$ cat src/rtl/pipe_ctrl_pkg.sv
// Shared widths, stage indices, stall/flush patterns and FSM encoding for the pipeline sequencer.
// No logic of its own: latency and backpressure are defined by the users.
package pipe_ctrl_pkg;

    localparam int RADDR_WIDTH    = 5;
    localparam int ADDR_WIDTH     = 32;
    localparam int N_STAGE        = 5;
    localparam int MC_TIMEOUT_DEF = 64;

    localparam int STALL_PC      = 0;
    localparam int STALL_IF_ID   = 1;
    localparam int STALL_ID_EXE  = 2;
    localparam int STALL_EXE_MEM = 3;
    localparam int STALL_MEM_WB  = 4;

    typedef logic [N_STAGE-1:0] stage_vec_t;

    localparam stage_vec_t BIT_PC      = stage_vec_t'(1) << STALL_PC;
    localparam stage_vec_t BIT_IF_ID   = stage_vec_t'(1) << STALL_IF_ID;
    localparam stage_vec_t BIT_ID_EXE  = stage_vec_t'(1) << STALL_ID_EXE;
    localparam stage_vec_t BIT_EXE_MEM = stage_vec_t'(1) << STALL_EXE_MEM;
    localparam stage_vec_t BIT_MEM_WB  = stage_vec_t'(1) << STALL_MEM_WB;

    // Each hazard freezes everything upstream of a point and bubbles the stage just below it.
    localparam stage_vec_t STALL_MEM_WAIT = BIT_PC | BIT_IF_ID | BIT_ID_EXE | BIT_EXE_MEM;
    localparam stage_vec_t FLUSH_MEM_WAIT = BIT_MEM_WB;
    localparam stage_vec_t STALL_MC       = BIT_PC | BIT_IF_ID | BIT_ID_EXE;
    localparam stage_vec_t FLUSH_MC       = BIT_EXE_MEM;
    localparam stage_vec_t FLUSH_BRANCH   = BIT_IF_ID | BIT_ID_EXE;
    localparam stage_vec_t STALL_LOAD_USE = BIT_PC | BIT_IF_ID;
    localparam stage_vec_t FLUSH_LOAD_USE = BIT_ID_EXE;

    typedef enum logic [0:0] {
        ST_RUN      = 1'b0,
        ST_EXE_WAIT = 1'b1
    } state_t;

endpackage

$ cat src/rtl/pipe_ctrl_load_use_detect.sv
// Load-use hazard compare between the EXE load destination and the ID sources; x0 never hazards.
// Purely combinational, zero latency, no backpressure.
module load_use_detect
    import pipe_ctrl_pkg::*;
(
    input  logic [RADDR_WIDTH-1:0] id_reg1_raddr_i,
    input  logic [RADDR_WIDTH-1:0] id_reg2_raddr_i,
    input  logic                   id_reg1_re_i,
    input  logic                   id_reg2_re_i,
    input  logic [RADDR_WIDTH-1:0] exe_reg_waddr_i,
    input  logic                   exe_reg_we_i,
    input  logic                   exe_is_load_i,
    output logic                   hazard_o
);

    logic src1_hit;
    logic src2_hit;

    always_comb begin
        src1_hit = id_reg1_re_i & (id_reg1_raddr_i == exe_reg_waddr_i);
        src2_hit = id_reg2_re_i & (id_reg2_raddr_i == exe_reg_waddr_i);
        hazard_o = exe_is_load_i & exe_reg_we_i & (exe_reg_waddr_i != '0) & (src1_hit | src2_hit);
    end

endmodule

$ cat src/rtl/pipe_ctrl.sv
// Pipeline sequencer: mem wait > multi-cycle EXE > branch redirect > load-use, Mealy stall/flush per stage.
// Zero-latency control outputs; stalls upstream stages while memory or the multi-cycle unit is busy.
module pipe_ctrl
    import pipe_ctrl_pkg::*;
#(
    parameter int MC_TIMEOUT = MC_TIMEOUT_DEF,
    parameter int CNT_WIDTH  = 32
) (
    input  logic                   clk_i,
    input  logic                   rst_i,
    input  logic [RADDR_WIDTH-1:0] id_reg1_raddr_i,
    input  logic [RADDR_WIDTH-1:0] id_reg2_raddr_i,
    input  logic                   id_reg1_re_i,
    input  logic                   id_reg2_re_i,
    input  logic [RADDR_WIDTH-1:0] exe_reg_waddr_i,
    input  logic                   exe_reg_we_i,
    input  logic                   exe_is_load_i,
    input  logic                   exe_mc_req_i,
    input  logic                   mc_done_i,
    output logic                   mc_start_o,
    input  logic                   exe_branch_i,
    input  logic [ADDR_WIDTH-1:0]  exe_branch_target_i,
    input  logic                   mem_req_i,
    input  logic                   mem_ready_i,
    output logic [N_STAGE-1:0]     stall_o,
    output logic [N_STAGE-1:0]     flush_o,
    output logic                   redirect_o,
    output logic [ADDR_WIDTH-1:0]  redirect_pc_o,
    output logic                   mc_err_o,
    output logic [CNT_WIDTH-1:0]   stall_cnt_o
);

    localparam int              TO_W    = (MC_TIMEOUT > 2) ? $clog2(MC_TIMEOUT) : 1;
    localparam logic [TO_W-1:0] TO_LAST = TO_W'(MC_TIMEOUT - 1);

    state_t          state;
    logic [TO_W-1:0] to_cnt;
    logic            done_seen;
    logic            mem_wait;
    logic            load_use;
    logic            to_hit;
    logic            mc_exit;

    load_use_detect u_load_use_detect (
        .id_reg1_raddr_i (id_reg1_raddr_i),
        .id_reg2_raddr_i (id_reg2_raddr_i),
        .id_reg1_re_i    (id_reg1_re_i),
        .id_reg2_re_i    (id_reg2_re_i),
        .exe_reg_waddr_i (exe_reg_waddr_i),
        .exe_reg_we_i    (exe_reg_we_i),
        .exe_is_load_i   (exe_is_load_i),
        .hazard_o        (load_use)
    );

    always_comb begin
        mem_wait = mem_req_i & ~mem_ready_i;
        to_hit   = (to_cnt == TO_LAST);
        // A timeout releases exactly like a done; neither can release during a mem wait.
        mc_exit  = (state == ST_EXE_WAIT) & ~mem_wait & (mc_done_i | done_seen | to_hit);
    end

    always_comb begin
        stall_o       = '0;
        flush_o       = '0;
        redirect_o    = 1'b0;
        redirect_pc_o = '0;
        mc_start_o    = 1'b0;
        if (rst_i) begin
            stall_o = '0;
        end else if (mem_wait) begin
            stall_o = STALL_MEM_WAIT;
            flush_o = FLUSH_MEM_WAIT;
        end else if (state == ST_EXE_WAIT) begin
            if (!mc_exit) begin
                stall_o = STALL_MC;
                flush_o = FLUSH_MC;
            end
        end else if (exe_mc_req_i) begin
            mc_start_o = 1'b1;
            stall_o    = STALL_MC;
            flush_o    = FLUSH_MC;
        end else if (exe_branch_i) begin
            redirect_o    = 1'b1;
            redirect_pc_o = exe_branch_target_i;
            flush_o       = FLUSH_BRANCH;
        end else if (load_use) begin
            stall_o = STALL_LOAD_USE;
            flush_o = FLUSH_LOAD_USE;
        end
    end

    always_ff @(posedge clk_i) begin
        if (rst_i) begin
            state       <= ST_RUN;
            to_cnt      <= '0;
            done_seen   <= 1'b0;
            mc_err_o    <= 1'b0;
            stall_cnt_o <= '0;
        end else begin
            if ((stall_o != '0) && (stall_cnt_o != '1)) begin
                stall_cnt_o <= stall_cnt_o + CNT_WIDTH'(1);
            end
            case (state)
                ST_RUN: begin
                    if (!mem_wait && exe_mc_req_i) begin
                        state     <= ST_EXE_WAIT;
                        to_cnt    <= '0;
                        done_seen <= 1'b0;
                    end
                end
                ST_EXE_WAIT: begin
                    if (mc_exit) begin
                        state     <= ST_RUN;
                        to_cnt    <= '0;
                        done_seen <= 1'b0;
                        if (to_hit && !mc_done_i && !done_seen) begin
                            mc_err_o <= 1'b1;
                        end
                    end else begin
                        if (!to_hit) begin
                            to_cnt <= to_cnt + TO_W'(1);
                        end
                        if (mc_done_i) begin
                            done_seen <= 1'b1;
                        end
                    end
                end
                default: state <= ST_RUN;
            endcase
        end
    end

endmodule

$ cat config.mk
export PLATFORM = asap7
export DESIGN_NAME = pipe_ctrl
export DESIGN_NICKNAME = d
export VERILOG_FILES = /design/src/rtl/pipe_ctrl_pkg.sv /design/src/rtl/pipe_ctrl_load_use_detect.sv /design/src/rtl/pipe_ctrl.sv
export SDC_FILE = /design/constraint.sdc
export NUM_CORES = 1
export LEC_CHECK = 0
export ABC_AREA = 0
export BUFFER_PORTS_ARGS = -buffer_cell BUFx2_ASAP7_75t_R
export CORE_ASPECT_RATIO = 0.5
export CORE_UTILIZATION = 30
export CORNER = WC
export CTS_BUF_LIST = BUFx8_ASAP7_75t_R
export CTS_CLUSTER_DIAMETER = 10
export DETAILED_ROUTE_END_ITERATION = 16
export SKIP_LAST_GASP = 1
export SLEW_MARGIN = 40
export SYNTH_ARGS = -nofsm -noshare
export SYNTH_HDL_FRONTEND = slang
export SYNTH_HIERARCHICAL = 1
export SYNTH_MINIMUM_KEEP_SIZE = 0
export SYNTH_SLANG_ARGS = --single-unit
export TNS_END_PERCENT = 5
$ cat constraint.sdc
# times in ps, capacitances in fF
create_clock -name clk_i -period 697 [get_ports clk_i]
set_clock_uncertainty 10 [all_clocks]
set_input_delay 34.85 -clock clk_i [delete_from_list [all_inputs] [get_ports clk_i]]
set_output_delay 34.85 -clock clk_i [all_outputs]
set_load 5 [all_outputs]
==> reports/metrics.yaml <==
global_route:
  grt_pass1_wl_um: 1420
  grt_use_total: 0.0597
  grt-ovfl-total: 0
  grt_pass1_vias: 3106
  grt_max_degree: 35
cells_and_area:
  post-route-cell-area_um2: 49.8
  antenna-diode-count: 0
  layout-drive-gt1-share: 0.527
  final_cells: 510
  fin_nets: 510
  fin_util: 0.393
  area_growth_pct: 26.0
timing:
  setup_ws_ps: 145
  setup_viol: 0
  fmax_mhz: 1810
  fin_crit_ps: 552
  rsz0062_at_grt: "no"
  fin_crit_sh: 0.792
  timing.hold.ws_ps: 20.2
  slew_viol_final: 0
  setup_tns_ps: 0
  final-hold-violation-count: 0
  slew_headroom: 0.512
  tightest_slew_ps: 156
synthesis:
  synth_area_um2: 39.5
  yosys_warnings: 33
  avgSynthCellArea_um2: 0.117
  syn_inst: 337
  yosysSeqAreaShare: 0.302
  synth_seq_cells: 41
  synth.distinct_cells: 39
setup_path:
  crit_arrival_ps: 591
  worst-path-buf-inv: 0
  worstSetupPathDepth: 6
  cp_top_family: "simple AND/OR/NAND/NOR gates"
  path_class: "reg -> reg"
  critical_path.cell_chain: "OR4x1 > OA211x2 > OA221x2 > AND2x2 > NAND2x1 > AND3x2"
  required_ps: 736
  start_kind: "register"
  cp-end-kind: "register"
  cp_max_fo: 14
  slowest_delay_ps: 111
  slowest_stage: "DFFHQNx1"
  ff2ff_path_depth: 6
placed_design:
  globalplace.congestion: 0.543
  placed_cells: 502
  place_ws_ps: 132
  dp_hpwl_um: 773
  placed_area_um2: 48.7
  io_buffers: 132
detailed_routing:
  m2Wirelength_um: 346
  first_pass_iters: 3
  ant_nets: 0
  routed_wl_um: 942
  wl_per_cell_um: 1.85
  wl_m3_um: 413
  wl_m4_um: 101
  drtIter0Drc: 75
  viasPerCell: 6.33
  drc: 0
  vias: 3227
outcome:
  status: "finished, final reports clean"
cts:
  root_buffer: "BUFx8"
  cts.clk_slew.worst_paths_ps: 25
  cts_max_level: 2
  post_cts_resized: 0
  cts_buffer_depth: 2
  cts_buffers: 5
  cts_hold_buffers: 1
  cts_setup_buffers: 0
  cts_tree: "done"
  insertion_delay_ps: 68
  cts.sinks: 41
pwr:
  power.leakage_nw: 708
  power_mw: 0.118
  ir_worst_vdd_mv: 0.923
  pwr_density_cell_nw_per_um2: 2380
floorplanning:
  initial_core_util: 0.312
  num_io_pins: 135
  die_w_um: 18.2
  die_h_um: 10.1
  core_um2: 127
  die_area_um2: 184
  fp-row-count: 29
hold_path:
  holdPathStages: 2
  holdCritPathClass: "in -> reg"
run:
  max-cap-violations: 0
-- cell usage in the layout (no fill, tap or decap), types with 2 or more instances in the layout --
cell and count:
AND2x2 42, AND3x1 22, AND4x1 8, AND5x1 4, AO21x1 14, AOI211x1 2
AOI21x1 7, AOI221x1 3, BUFx2 135, BUFx8 5, DFFHQNx1 41, INVx1 50
NAND2x1 12, NAND3x1 2, NOR2x1 9, OA211x2 11, OA21x2 9, OAI21x1 7
OR2x2 11, OR3x1 9, OR4x1 12, OR4x2 2, OR5x1 5, OR5x2 2
TIELOx1 2, XNOR2x1 2, XNOR2x2 12
-- cell families (layout without fill, tap and decap cells) --
group,after synthesis,count (layout),synth area share
AND/OR/NAND/NOR,145,145,0.348
XOR/XNOR,14,14,0.0575
other,1,2,0.00111
buffers and inverters,78,192,0.114
AO/OA/AOI/OAI,58,58,0.177
flip-flops,41,41,0.302
-- path summary, 6_finish.rpt --
kind | startpoint | slack, ps | end
min | rst_i | 20 | done_seen
min reg2reg | mc_err_o | 72 | mc_err_o
max | to_cnt[0] | 145 | stall_cnt_o[13]
max reg2reg | to_cnt[0] | 145 | stall_cnt_o[13]
-- worst register-to-register path, stage delays in order, from the launching register on --
cell      delay (ps)
DFFHQNx1         111
OR4x1             87
OA211x2           64
OA221x2           85
AND2x2            84
NAND2x1           45
AND3x2            47
-- state kept, by name (all words and copies together) (netlist names) --
| signal | flops |
|---|---|
| done_seen | 1 |
| mc_err_o | 1 |
| stall_cnt_o | 32 |
| state | 1 |
| to_cnt | 6 |
-- synthesized netlist by cell type (all sizes together) --
cell type  instances  share of area
AND2              43          0.097
AND3              23          0.051
AND4               8          0.021
AND5               4          0.012
AO21              14          0.031
AO211              1         0.0059
AO31               1         0.0059
AO32               1         0.0030
AOI21              7          0.021
AOI211             2         0.0089
AOI22              1         0.0037
AOI221             3          0.015
BUF               28          0.059
DFFHQN            41           0.30
INV               50          0.055
NAND2             13          0.030
NAND3              2         0.0081
NOR2               9          0.020
NOR3               1         0.0041
OA21               9          0.023
OA211             11          0.032
OA221              1         0.0059
OAI21              7          0.021
OR2               12          0.027
OR3                9          0.020
OR4               14          0.037
OR5                7          0.021
TIELO              1         0.0011
XNOR2             14          0.058
-- per-layer routing --
| layer | vias up | global-route usage | part of all wire |
|---|---|---|---|
| M1 | 1351 | - | - |
| M2 | 1608 | 0.125 | 0.37 |
| M3 | 182 | 0.114 | 0.44 |
| M4 | 86 | 0.0237 | 0.11 |
| M5 | 0 | 0.0295 | 0.085 |
| M6 | 0 | 0 | 0 |
| M7 | - | 0 | 0 |
-- power breakdown --
| part | total [mW] | internal [mW] | switching, mW |
|---|---|---|---|
| Sequential | 0.0565 | 0.0557 | 0.000679 |
| Combinational | 0.0235 | 0.0106 | 0.0124 |
| Clock | 0.0385 | 0.0199 | 0.0186 |
| Total | 0.118 | 0.0861 | 0.0317 |
-- area by class of cell --
type	count	area [um2]
Sequential cell	41	12.0
Inverter	50	2.19
Tap cell	58	1.69
Tie cell	2	0.0875
Clock inverter	2	0.131
Fill cell	658	77.1
Timing Repair Buffer	135	9.84
Clock buffer	5	0.875
Multi-Input combinational cell	217	23.0
Note: power is estimated with default switching activity, not from simulation.
